[src/rtl/reg_wb_pkg.sv]
// Shared types and widths for the register writeback path.
package reg_wb_pkg;

  localparam int unsigned REG_ADDR_W = 5;
  localparam int unsigned DATA_W     = 32;
  localparam int unsigned NUM_REGS   = 32;

  typedef struct packed {
    logic [REG_ADDR_W-1:0] addr;
    logic [DATA_W-1:0]     data;
  } wb_entry_t;

endpackage

[src/rtl/wb_fifo.sv]
// Writeback queue storage: up to two pushes and one pop per cycle.
// push1 is only meaningful together with push0 (it lands one slot behind it).
module wb_fifo
  import reg_wb_pkg::*;
#(
  parameter int unsigned DEPTH = 4
) (
  input  logic                   clock,
  input  logic                   reset,
  input  logic                   push0,
  input  wb_entry_t              push0_data,
  input  logic                   push1,
  input  wb_entry_t              push1_data,
  input  logic                   pop,
  output wb_entry_t              head,
  output logic                   full,
  output logic                   empty,
  output logic [$clog2(DEPTH):0] count
);

  localparam int unsigned PtrW = $clog2(DEPTH);
  localparam int unsigned CntW = PtrW + 1;

  wb_entry_t       mem_q [DEPTH];
  logic [PtrW-1:0] wr_ptr_q, wr_ptr_d;
  logic [PtrW-1:0] rd_ptr_q, rd_ptr_d;
  logic [CntW-1:0] count_q, count_d;
  logic            pop_en;

  // Pointer and occupancy next-state; pointers wrap naturally (DEPTH is a power of two).
  always_comb begin
    pop_en   = pop & (count_q != '0);
    wr_ptr_d = wr_ptr_q + PtrW'(push0) + PtrW'(push1);
    rd_ptr_d = rd_ptr_q + PtrW'(pop_en);
    count_d  = count_q + CntW'(push0) + CntW'(push1) - CntW'(pop_en);
  end

  // Pointer and count registers.
  always_ff @(posedge clock) begin
    if (reset) begin
      wr_ptr_q <= '0;
      rd_ptr_q <= '0;
      count_q  <= '0;
    end else begin
      wr_ptr_q <= wr_ptr_d;
      rd_ptr_q <= rd_ptr_d;
      count_q  <= count_d;
    end
  end

  // Entry storage; contents need no reset since count gates visibility.
  always_ff @(posedge clock) begin
    if (push0) mem_q[wr_ptr_q] <= push0_data;
    if (push1) mem_q[wr_ptr_q + PtrW'(1)] <= push1_data;
  end

  assign head  = mem_q[rd_ptr_q];
  assign count = count_q;
  assign full  = (count_q == CntW'(DEPTH));
  assign empty = (count_q == '0);

endmodule

[src/rtl/reg_writeback_ctrl.sv]
// Arbitrates load and ALU writebacks into a shared queue, drains one entry
// per cycle to the register file and tracks pending destinations in a scoreboard.
module reg_writeback_ctrl
  import reg_wb_pkg::*;
#(
  parameter int unsigned DEPTH = 4
) (
  input  logic                   clock,
  input  logic                   reset,
  input  logic                   mem_valid,
  output logic                   mem_ready,
  input  logic [REG_ADDR_W-1:0]  mem_addr,
  input  logic [DATA_W-1:0]      mem_data,
  input  logic                   alu_valid,
  output logic                   alu_ready,
  input  logic [REG_ADDR_W-1:0]  alu_addr,
  input  logic [DATA_W-1:0]      alu_data,
  input  logic                   rsv_valid,
  input  logic [REG_ADDR_W-1:0]  rsv_addr,
  output logic                   rf_we,
  output logic [REG_ADDR_W-1:0]  rf_waddr,
  output logic [DATA_W-1:0]      rf_wdata,
  output logic [NUM_REGS-1:0]    busy,
  output logic [$clog2(DEPTH):0] fifo_count
);

  localparam int unsigned CntW = $clog2(DEPTH) + 1;

  logic                  mem_acc, alu_acc;
  logic                  push0, push1, pop;
  wb_entry_t             push0_data, push1_data, mem_entry, alu_entry, head;
  logic                  fifo_full, fifo_empty;
  logic                  rf_we_q, rf_we_d;
  logic [REG_ADDR_W-1:0] rf_waddr_q;
  logic [DATA_W-1:0]     rf_wdata_q;
  logic [NUM_REGS-1:0]   busy_q, busy_d;

  // Handshake and push steering. Readiness uses the registered count only, so
  // the ALU port is held back when mem takes the last free slot.
  always_comb begin
    mem_ready  = ~reset & ~fifo_full;
    alu_ready  = ~reset & ((fifo_count <= CntW'(DEPTH - 2)) ||
                           ((fifo_count == CntW'(DEPTH - 1)) && !mem_valid));
    mem_acc    = mem_valid & mem_ready;
    alu_acc    = alu_valid & alu_ready;
    mem_entry  = '{addr: mem_addr, data: mem_data};
    alu_entry  = '{addr: alu_addr, data: alu_data};
    push0      = mem_acc | alu_acc;
    push0_data = mem_acc ? mem_entry : alu_entry;
    push1      = mem_acc & alu_acc;
    push1_data = alu_entry;
    pop        = ~fifo_empty;
  end

  wb_fifo #(
    .DEPTH (DEPTH)
  ) u_wb_fifo (
    .clock      (clock),
    .reset      (reset),
    .push0      (push0),
    .push0_data (push0_data),
    .push1      (push1),
    .push1_data (push1_data),
    .pop        (pop),
    .head       (head),
    .full       (fifo_full),
    .empty      (fifo_empty),
    .count      (fifo_count)
  );

  // Scoreboard next-state: clear on write, set on reserve (set wins), r0 never busy.
  always_comb begin
    rf_we_d = pop && (head.addr != '0);
    busy_d  = busy_q;
    if (rf_we_q) busy_d[rf_waddr_q] = 1'b0;
    if (rsv_valid && (rsv_addr != '0)) busy_d[rsv_addr] = 1'b1;
    busy_d[0] = 1'b0;
  end

  // Register-file write port and scoreboard registers; r0 entries are dropped.
  always_ff @(posedge clock) begin
    if (reset) begin
      rf_we_q    <= 1'b0;
      rf_waddr_q <= '0;
      rf_wdata_q <= '0;
      busy_q     <= '0;
    end else begin
      rf_we_q <= rf_we_d;
      busy_q  <= busy_d;
      if (rf_we_d) begin
        rf_waddr_q <= head.addr;
        rf_wdata_q <= head.data;
      end
    end
  end

  assign rf_we    = rf_we_q;
  assign rf_waddr = rf_waddr_q;
  assign rf_wdata = rf_wdata_q;
  assign busy     = busy_q;

endmodule

[config.mk]
export PLATFORM = ihp-sg13g2
export DESIGN_NAME = reg_writeback_ctrl
export DESIGN_NICKNAME = d
export VERILOG_FILES = /design/src/rtl/reg_wb_pkg.sv /design/src/rtl/wb_fifo.sv /design/src/rtl/reg_writeback_ctrl.sv
export SDC_FILE = /design/constraint.sdc
export NUM_CORES = 1
export LEC_CHECK = 0
export ABC_AREA = 1
export BUFFER_PORTS_ARGS = -buffer_cell sg13g2_buf_2
export CELL_PAD_IN_SITES_DETAIL_PLACEMENT = 0
export CELL_PAD_IN_SITES_GLOBAL_PLACEMENT = 2
export CORE_MARGIN = 20
export CORE_UTILIZATION = 41
export CTS_BUF_LIST = sg13g2_buf_8
export DETAILED_ROUTE_END_ITERATION = 12
export GPL_ROUTABILITY_DRIVEN = 1
export GPL_TIMING_DRIVEN = 0
export PLACE_DENSITY = 0.89
export SLEW_MARGIN = 30
export SYNTH_ARGS = -nofsm -noshare
export SYNTH_HDL_FRONTEND = slang
export SYNTH_SLANG_ARGS = --single-unit
[constraint.sdc]
create_clock -name clock -period 3.6 [get_ports clock]
set_clock_uncertainty 0.2 [all_clocks]
set_input_delay 0.54 -clock clock [delete_from_list [all_inputs] [get_ports clock]]
set_output_delay 0.54 -clock clock [all_outputs]
set_load 0.02 [all_outputs]
==> results of run 1 <==
worst paths after layout:
path                          start                     end  slack (ns)  cells after the start
min reg2reg  u_wb_fifo.mem_q[0][34]  u_wb_fifo.mem_q[0][34]        0.10                      2
min          u_wb_fifo.mem_q[0][34]  u_wb_fifo.mem_q[0][34]        0.10                      2
max reg2reg   u_wb_fifo.rd_ptr_q[0]             rf_wdata[7]        1.20                     12
max                           reset  u_wb_fifo.mem_q[2][15]        1.01                     14
layout by cell type (no fill, tap or decap):
master      n
a21oi_1   293
dfrbpq_1  224
tiehi     224
nor2_1    208
buf_2     201
buf_1     146
o21ai_1   137
inv_1     136
nand2_1   135
a22oi_1   114
nand2b_1   65
buf_8      36
buf_4      19
nand3_1    18
nor3_1     13
nor2b_1     6
nor2_2      4
or2_1       2
and2_1      1
nand2_2     1
inv_2       1
tielo       1
cell type report:
type | count | share of cell area (%)
sequential | 224 | 42.2
multi-input combinational | 997 | 33.2
timing repair buffer | 259 | 8.33
tie | 225 | 6.28
buffer | 110 | 4.10
clock buffer | 33 | 2.99
inverter | 137 | 2.88
report_power, final:
part           switching [mW]  internal [mW]  total (mW)
combinational            1.83           1.09        2.92
sequential              0.279           4.76        5.04
clock                   0.641          0.677        1.32
total                    2.75           6.52        9.27
metal layers:
metal	wire [um]	up-vias	part of all wire, %
Metal2	30000	5375	49
Metal4	1990	5	3.2
Metal3	29000	298	48
Metal1	-	5929	-
Metal5	72	-	0.12
kinds of logic (layout without fill, tap and decap cells):
group,count (synthesis),after routing
other,2,225
buffers and inverters,247,539
AOI/OAI and AO/OA,544,544
DFF,224,224
and+or+nand+nor,453,453
worst min-delay path, cell delays in order, from the launching register on:
cell and delay [ns]:
dfrbpq_1 0.18, inv_1 0.04, o21ai_1 0.05
flip-flops by register name, summed over array words and instances (netlist names):
| signal | cells |
|---|---|
| rf_wdata | 32 |
| busy | 31 |
| u_wb_fifo.rd_ptr_q | 2 |
| u_wb_fifo.count | 3 |
| u_wb_fifo.mem_q | 148 |
| rf_we | 1 |
| u_wb_fifo.wr_ptr_q | 2 |
| rf_waddr | 5 |
==> reports/metrics.csv, run 1 <==
stage;metric;value;unit
yosys;synth_top_cell_by_area;dfrbpq_1;
critical_path;crit_slowest_cell;buf_1;
critical_path;endpoint_kind;register;
global_route;grt_first_pass_wirelength;89.9;mm
place;placed_area;0.0252;sq mm
clock_tree;cts_tree;built;
yosys;synth-simple-area-share;16.3;%
global_route;overflow;0;
yosys;syn_area_per_cell;14.6;sq um
timing;worst_slack;1.01;ns
layout;nNetsFinal;2071;
global_route;antenna_found_initial;0;
timing;drv_slew;0;
routing;num_vias;11607;
yosys;synthXorXnorAreaFrac;0;%
power_and_ir_drop;ir_drop;4.02;mV
clock_tree;path_clk_slew;0.04;ns
yosys;synth_mux_area_share;0;%
run_status;status;finished, final reports clean;
layout;final_core_util;51.0;%
yosys;ys.flop_type;dfrbpq_1;
routing;drtIter0Drc;588;
critical_path;worstPathArrival;2.53;ns
clock_tree;cts_root_buf;buf_8;
clock_tree;clockBufferDepth;3;
layout;multi_input_area;0.00864;sq mm
global_route;grtUsagemetal3;18.6;%
critical_path;cpMostUsedCell;buf_1;
die;die_area;0.0722;sq mm
timing;fin_crit;2.59;ns
global_route;metal2_usage;25.9;%
layout;drive_above_1_share;13.2;%
clock_tree;cts-resized-gates;0;
die;rows;59;
layout;layout.cells.non_filler;1985;
critical_path;path_cells;buf_2 > buf_4 > buf_1 > nor2_2 > nand3_1 > nor2_2 > nand2_2 > nor2_1 > buf_2 > buf_1 > buf_4 > buf_1 > a22oi_1 > o21ai_1;
routing;wl;61.1;mm
layout;final_area;0.0260;sq mm
yosys;synth_compound_area_share;24.0;%
routing;wl_per_cell;30.8;um
place;routabilityCongestion;0.513;
yosys;synth-seq-cells;224;
place;place_ws;0.737;ns
clock_tree;insertion_delay;0.28;ns
critical_path;cp_slowest_stage_delay;0.24;ns
global_route;grtUsageTotal;10.9;%
timing;rsz0062_at_grt;no;
yosys;yosys_warnings;1;
yosys;synthCells;1470;
critical_path;cp-start-kind;input port;
die;core;0.0510;sq mm
clock_tree;clock-sinks;224;
critical_path;crit_required;3.54;ns
die;die_w;269;um
routing;first_pass_iters;5;
die;die_h;269;um
run;maxCapViolCount;0;
global_route;metal4_usage;0.0833;%
yosys;synth_comb_area_leader;compound AO/OA/AOI/OAI gates;
die;start_util;42.1;%
timing;final-setup-viol-count;0;
layout;register_area;0.0110;sq mm
timing;hold_viol_final;0;
timing;period_share;72.0;%
yosys;synth_area_leaders;dfrbpq_1, a21oi_1, nor2_1;
die;num_io_pins;159;
timing;setup_tns;0;ns
layout;nFillCells;3100;
critical_path;critPathBufInv;7;
place;dpl.hpwl;47.7;mm
timing;whs;0.101;ns
place;placed_cells;1952;
yosys;synth.most_common_cell;a21oi_1;
global_route;grt_max_degree;9;
hold_path;min_path_type;register to register;
clock_tree;cts-htree-levels;2;
power_and_ir_drop;total_power;9.27;mW
clock_tree;cts-hold-fix-buffers;0;
clock_tree;cts_setup_buffers;0;
power_and_ir_drop;power_density;357;mW/mm^2
timing;slew_headroom;85.9;%
timing;fmax;386;MHz
yosys;netlist_area;0.0214;sq mm
critical_path;cp_max_fo;8;
layout;n_antenna_cell;0;
global_route;grt_pass1_vias;11885;
yosys;ys_seq_area_share;51.2;%
critical_path;cpLargestDelayFamily;buffers and inverters;
die;tap_cells;0;
global_route;grt_busiest_layer;Metal2;
timing;drv_fanout;0;
routing;drcViolationCount;0;
clock_tree;cts_buffers;33;
yosys;netlist.area_leader.share;51.2;%
power_and_ir_drop;leakage;1660;nW
critical_path;path_class;input port to register;
routing;antenna_left;0;
layout;syn_to_final_growth;21.3;%
yosys;yosysUniqueCellTypes;22;
routing;vias_per_cell;5.85;
place;numPortBuffers;157;
yosys;synthTopCellsByCount;a21oi_1, dfrbpq_1, nor2_1;
timing;worst_pin_slew;0.353;ns
Note: power is estimated with default switching activity, not from simulation.
==> run 2, diff against run 1 <==
--- a/config.mk
+++ b/config.mk
@@ -10,12 +10,12 @@
 export CELL_PAD_IN_SITES_DETAIL_PLACEMENT = 0
 export CELL_PAD_IN_SITES_GLOBAL_PLACEMENT = 2
 export CORE_MARGIN = 20
-export CORE_UTILIZATION = 41
+export CORE_UTILIZATION = 38
 export CTS_BUF_LIST = sg13g2_buf_8
 export DETAILED_ROUTE_END_ITERATION = 12
 export GPL_ROUTABILITY_DRIVEN = 1
 export GPL_TIMING_DRIVEN = 0
-export PLACE_DENSITY = 0.89
+export PLACE_DENSITY = 0.83
 export SLEW_MARGIN = 30
 export SYNTH_ARGS = -nofsm -noshare
 export SYNTH_HDL_FRONTEND = slang
==> constraint.sdc (replaced) <==
create_clock -name clock -period 2.5 [get_ports clock]
set_clock_uncertainty 0.2 [all_clocks]
set_input_delay 0.375 -clock clock [delete_from_list [all_inputs] [get_ports clock]]
set_output_delay 0.375 -clock clock [all_outputs]
set_load 0.02 [all_outputs]
==> reports/metrics.csv, run 2 (synthesized netlist as in run 1, its figures left out) <==
stage;metric;value;unit;change
global_route;grtUsageTotal;10.3;%;-0.65 points
timing;whs;0.103;ns;+0.00244 ns
critical_path;cp_max_fo;8;;unchanged
critical_path;crit_required;2.45;ns;-1.09 ns
timing;slew_headroom;85.8;%;-0.098 points
global_route;grt_max_degree;9;;unchanged
global_route;overflow;0;;unchanged
die;rows;62;;+5.1%
power_and_ir_drop;power_density;514;mW/mm^2;+44%
die;die_w;278;um;+3.3%
power_and_ir_drop;ir_drop;6.33;mV;+58%
clock_tree;clockBufferDepth;3;;unchanged
layout;n_antenna_cell;0;;unchanged
critical_path;worstPathArrival;2.29;ns;-0.24 ns
hold_path;min_path_type;register to register;;
layout;final_core_util;46.8;%;-4.2 points
routing;wl;61.6;mm;+0.82%
layout;final_common_cell;a21oi_1;;
die;core;0.0556;sq mm;+9.1%
layout;top_register;u_wb_fifo.mem_q;;
timing;worst_pin_slew;0.356;ns;+0.00247 ns
routing;antenna_left;0;;unchanged
critical_path;endpoint_kind;register;;
timing;fin_crit;2.34;ns;
timing;rsz0062_at_grt;no;;
timing;setup_tns;0;ns;unchanged
clock_tree;insertion_delay;0.28;ns;about the same
clock_tree;cts_buffers;33;;unchanged
die;num_io_pins;159;;unchanged
global_route;antenna_found_initial;0;;unchanged
place;placed_cells;1952;;unchanged
critical_path;path_class;register to register;;
layout;nFillCells;3531;;+14%
timing;drv_slew;0;;unchanged
die;start_util;38.6;%;-3.5 points
layout;layout.cells.non_filler;1985;;unchanged
timing;hold_viol_final;0;;unchanged
timing;fmax;428;MHz;
die;tap_cells;0;;unchanged
clock_tree;clock-sinks;224;;unchanged
critical_path;reg2reg_setup_slack;0.16;ns;-1.04 ns
clock_tree;cts_tree;built;;
routing;num_vias;11524;;-0.72%
power_and_ir_drop;leakage;1930;nW;+17%
clock_tree;cts-hold-fix-buffers;0;;unchanged
clock_tree;cts_setup_buffers;0;;unchanged
place;routabilityCongestion;0.505;;-1.6%
layout;syn_to_final_growth;21.4;%;about the same
routing;wl_metal4;2.10;mm;+6.0%
layout;nNetsFinal;2071;;unchanged
routing;drcViolationCount;0;;unchanged
clock_tree;cts-htree-levels;2;;unchanged
routing;first_pass_iters;4;;-1
timing;final-setup-viol-count;0;;unchanged
global_route;grt_pass1_vias;11826;;-0.50%
timing;drv_fanout;0;;unchanged
global_route;grt_first_pass_wirelength;89.7;mm;-0.19%
routing;wl_metal3;28.8;mm;-0.70%
layout;largest_register_ffs;148;;unchanged
die;die_h;278;um;+3.3%
run;maxCapViolCount;0;;unchanged
routing;drtIter0Drc;553;;-6.0%
layout;drive_above_1_share;13.6;%;+0.40 points
clock_tree;cts-resized-gates;3;;+3
layout;final_cell_mix;a21oi_1, dfrbpq_1, tiehi;;
clock_tree;path_clk_slew;0.04;ns;about the same
routing;wl_per_cell;31.0;um;+0.82%
routing;vias_per_cell;5.81;;-0.72%
routing;wl_metal2;30.6;mm;+1.9%
place;dpl.hpwl;48.5;mm;+1.7%
timing;period_share;93.5;%;
power_and_ir_drop;total_power;13.4;mW;+44%
run_status;status;finished, final reports clean;;
die;die_area;0.0770;sq mm;+6.7%
critical_path;cp-start-kind;register;;
clock_tree;cts_root_buf;buf_8;;
place;numPortBuffers;157;;unchanged
run 2: cell types whose count changed in the layout (fill, tap and decap cells not counted):
cell / change
buf_1: -8
buf_2: +6
buf_4: +2
run 2: power by group:
group / switching, mW / total (mW) / internal [mW]
Clock: 0.929 / 1.91 / 0.974
Sequential: 0.401 / 7.25 / 6.85
Combinational: 2.63 / 4.23 / 1.59
run 2: routing by layer:
layer / share of wire, % / vias to the layer above / global-route usage [%]
Metal5: 0.16 / - / 0
Metal4: 3.4 / 7 / 0.0954
Metal3: 47 / 261 / 17.4
Metal2: 50 / 5319 / 24.3
Metal1: - / 5937 / -
run 2: final timing paths:
check	startpoint	to	cells after the start
setup / recovery	u_wb_fifo.rd_ptr_q[0]	rf_wdata[0]	12
hold reg to reg	u_wb_fifo.mem_q[0][36]	u_wb_fifo.mem_q[0][36]	2
hold / removal	u_wb_fifo.mem_q[0][36]	u_wb_fifo.mem_q[0][36]	2
setup reg to reg	u_wb_fifo.rd_ptr_q[0]	rf_wdata[0]	12
run 2: per-stage QoR:
step / setup slack (ns) / instance area [sq um]
6_report: 0.163 / 26000
5_1_grt: 0.0328 / 26000
4_1_cts: 0.00659 / 26000
3_5_place_dp: -0.353 / 25200
3_3_place_gp: 0.421 / 24500
2_1_floorplan: 0.906 / 23100
run 2: layout make-up:
type | instances | area (sq um) | share of cell area (%)
clock buffer | 33 | 778 | 2.99
multi-input combinational | 997 | 8640 | 33.2
inverter | 137 | 748 | 2.87
sequential | 224 | 11000 | 42.2
timing repair buffer | 259 | 2190 | 8.41
tie | 225 | 1630 | 6.27
buffer | 110 | 1070 | 4.09
run 2: worst max-delay path, cell delays in order (launching register included):
cell and delay [ns]:
dfrbpq_1 0.17, buf_4 0.08, buf_2 0.12, buf_2 0.11
buf_1 0.20, buf_1 0.19, buf_1 0.27, buf_1 0.21
buf_1 0.24, nand2b_1 0.11, a22oi_1 0.10, nand2b_1 0.13
a21oi_1 0.07
==> run 3, diff against run 2 <==
--- a/config.mk
+++ b/config.mk
@@ -9,7 +9,6 @@
 export BUFFER_PORTS_ARGS = -buffer_cell sg13g2_buf_2
 export CELL_PAD_IN_SITES_DETAIL_PLACEMENT = 0
 export CELL_PAD_IN_SITES_GLOBAL_PLACEMENT = 2
-export CORE_MARGIN = 20
 export CORE_UTILIZATION = 38
 export CTS_BUF_LIST = sg13g2_buf_8
 export DETAILED_ROUTE_END_ITERATION = 12
==> constraint.sdc (replaced) <==
create_clock -name clock -period 2.5 [get_ports clock]
set_clock_uncertainty 0.2 [all_clocks]
set_input_delay 0.25 -clock clock [delete_from_list [all_inputs] [get_ports clock]]
set_output_delay 0.25 -clock clock [all_outputs]
set_load 0.02 [all_outputs]
==> reports/metrics.csv, run 3 (synthesized netlist as in run 1, its figures left out) <==
stage;metric;value;unit;change
critical_path;crit_slowest_cell;buf_1;;
timing;rsz0062_at_grt;no;;
clock_tree;insertion_delay;0.28;ns;about the same
die;core;0.0556;sq mm;unchanged
die;die_w;273;um;-1.8%
timing;hold_viol_final;0;;unchanged
critical_path;worstPathArrival;2.26;ns;-0.03 ns
layout;nNetsFinal;2107;;+1.7%
die;tap_cells;0;;unchanged
place;placed_cells;1952;;unchanged
clock_tree;clock-sinks;224;;unchanged
timing;fmax;434;MHz;+1.5%
place;routabilityCongestion;0.478;;-5.4%
hold_path;min_path_type;input port to register;;
layout;final_common_cell;a21oi_1;;
routing;wl_metal2;30.8;mm;+0.78%
routing;vias_per_cell;5.70;;-1.8%
critical_path;cp-start-kind;register;;
routing;num_vias;11516;;-0.069%
global_route;grt_max_degree;9;;unchanged
layout;largest_register_ffs;148;;unchanged
global_route;grt_first_pass_wirelength;89.7;mm;about the same
routing;first_pass_iters;4;;unchanged
timing;fin_crit;2.30;ns;-0.0340 ns
layout;multi_input_area;0.00864;sq mm;unchanged
global_route;antenna_found_initial;0;;unchanged
critical_path;endpoint_kind;register;;
layout;top_register;u_wb_fifo.mem_q;;
die;die_area;0.0743;sq mm;-3.6%
power_and_ir_drop;ir_drop;6.52;mV;+3.1%
clock_tree;cts-htree-levels;2;;unchanged
die;die_h;273;um;-1.8%
layout;nFillCells;3468;;-1.8%
critical_path;cp_slowest_stage_delay;0.26;ns;about the same
timing;worst_pin_slew;0.394;ns;+0.0380 ns
critical_path;cp_max_fo;8;;unchanged
routing;wl_metal3;29.1;mm;+1.1%
routing;drtIter0Drc;562;;+1.6%
layout;drive_above_1_share;13.3;%;-0.34 points
timing;drv_slew;0;;unchanged
global_route;overflow;0;;unchanged
layout;register_area;0.0110;sq mm;unchanged
global_route;grtUsageTotal;10.7;%;+0.39 points
timing;drv_fanout;0;;unchanged
critical_path;path_class;register to register;;
run;maxCapViolCount;0;;unchanged
routing;wl_metal4;1.85;mm;-12%
power_and_ir_drop;power_density;504;mW/mm^2;-2.0%
timing;period_share;92.1;%;-1.4 points
layout;final_cell_mix;a21oi_1, dfrbpq_1, tiehi;;
clock_tree;cts_tree;built;;
power_and_ir_drop;leakage;1910;nW;-1.0%
critical_path;crit_required;2.45;ns;about the same
die;num_io_pins;159;;unchanged
critical_path;cpMostUsedCell;buf_2;;
die;start_util;38.6;%;unchanged
die;rows;62;;unchanged
clock_tree;cts_root_buf;buf_8;;
place;numPortBuffers;157;;unchanged
routing;antenna_left;0;;unchanged
routing;wl;61.8;mm;+0.33%
layout;n_antenna_cell;0;;unchanged
layout;syn_to_final_growth;24.1;%;
layout;layout.cells.non_filler;2021;;+1.8%
run_status;status;finished, final reports clean;;
clock_tree;cts_buffers;33;;unchanged
timing;whs;0.0251;ns;-0.0779 ns
timing;slew_headroom;84.3;%;-1.5 points
global_route;grt_pass1_vias;11915;;+0.75%
clock_tree;path_clk_slew;0.04;ns;about the same
place;dpl.hpwl;48.1;mm;-0.85%
timing;final-setup-viol-count;0;;unchanged
routing;wl_per_cell;30.6;um;-1.5%
clock_tree;clockBufferDepth;3;;unchanged
routing;drcViolationCount;0;;unchanged
critical_path;path_cells;buf_4 > buf_1 > inv_2 > buf_2 > buf_2 > nand2_1 > a22oi_1 > nor2_1 > a21oi_1 > buf_2 > buf_2 > buf_1 > nand2b_1 > a21oi_1;;
## run 3: cell types whose count changed in the layout (fill, tap and decap cells not counted), sizes merged
| cell | change |
|---|---|
| dlygate4sd3 | +36 |
## run 3: worst max-delay path, delay by kind of cell (launching register included)
family                 cells  cell delay, ns
AO/OA/AOI/OAI              3            0.28
buffers and inverters      8            1.21
flip-flops                 1            0.17
AND/OR/NAND/NOR            3            0.33
## run 3: routing by layer
metal / track usage (%) / part of all wire (%)
Metal2: 24.9 / 50
Metal3: 18.3 / 47
Metal4: 0.115 / 3.0
Metal5: 0 / 0
## run 3: report_power, final
part / switching [mW] / internal (mW) / total [mW]
logic: 2.63 / 1.62 / 4.24
registers: 0.415 / 6.85 / 7.27
clock network: 0.930 / 0.974 / 1.91
## run 3: final cells by class
class | instances | area share (%)
clock buffer | 33 | 2.93
timing repair buffer | 295 | 10.4
tie | 225 | 6.14
buffer | 110 | 4.00
inverter | 137 | 2.81
sequential | 224 | 41.2
multi-input combinational | 997 | 32.5
## run 3: metrics by stage
stage / setup slack (ns) / TNS, ns / total power, mW / cell area [sq um] / util (%)
2_1_floorplan: 1.02 / 0 / 9.83 / 23100 / -
3_3_place_gp: 0.544 / 0 / 11.2 / 24500 / 44.1
3_5_place_dp: -0.240 / -5.67 / 11.5 / 25200 / 45.4
4_1_cts: 0.0165 / 0 / 13.4 / 26600 / 47.9
5_1_grt: 0.00422 / 0 / 14.2 / 26600 / 47.9
6_report: 0.197 / 0 / 13.4 / 26600 / 47.9
## run 3: repair_timing
| action | CTS | global route |
|---|---|---|
| pin swaps | 0 | 0 |
| endpoints found under the setup margin | 16 | 25 |
| endpoints found under the hold margin | 64 | 0 |
| setup buffers | 0 | 0 |
| resized for setup | 3 | 4 |
| hold buffers | 36 | 0 |
## run 3: worst paths after layout
kind	startpoint	endpoint	slack [ns]	cells after the start
max	u_wb_fifo.rd_ptr_q[0]	rf_wdata[0]	0.20	14
min	alu_data[5]	u_wb_fifo.mem_q[0][5]	0.03	3
max reg2reg	u_wb_fifo.rd_ptr_q[0]	rf_wdata[0]	0.20	14
min reg2reg	rf_wdata[27]	rf_wdata[27]	0.10	2
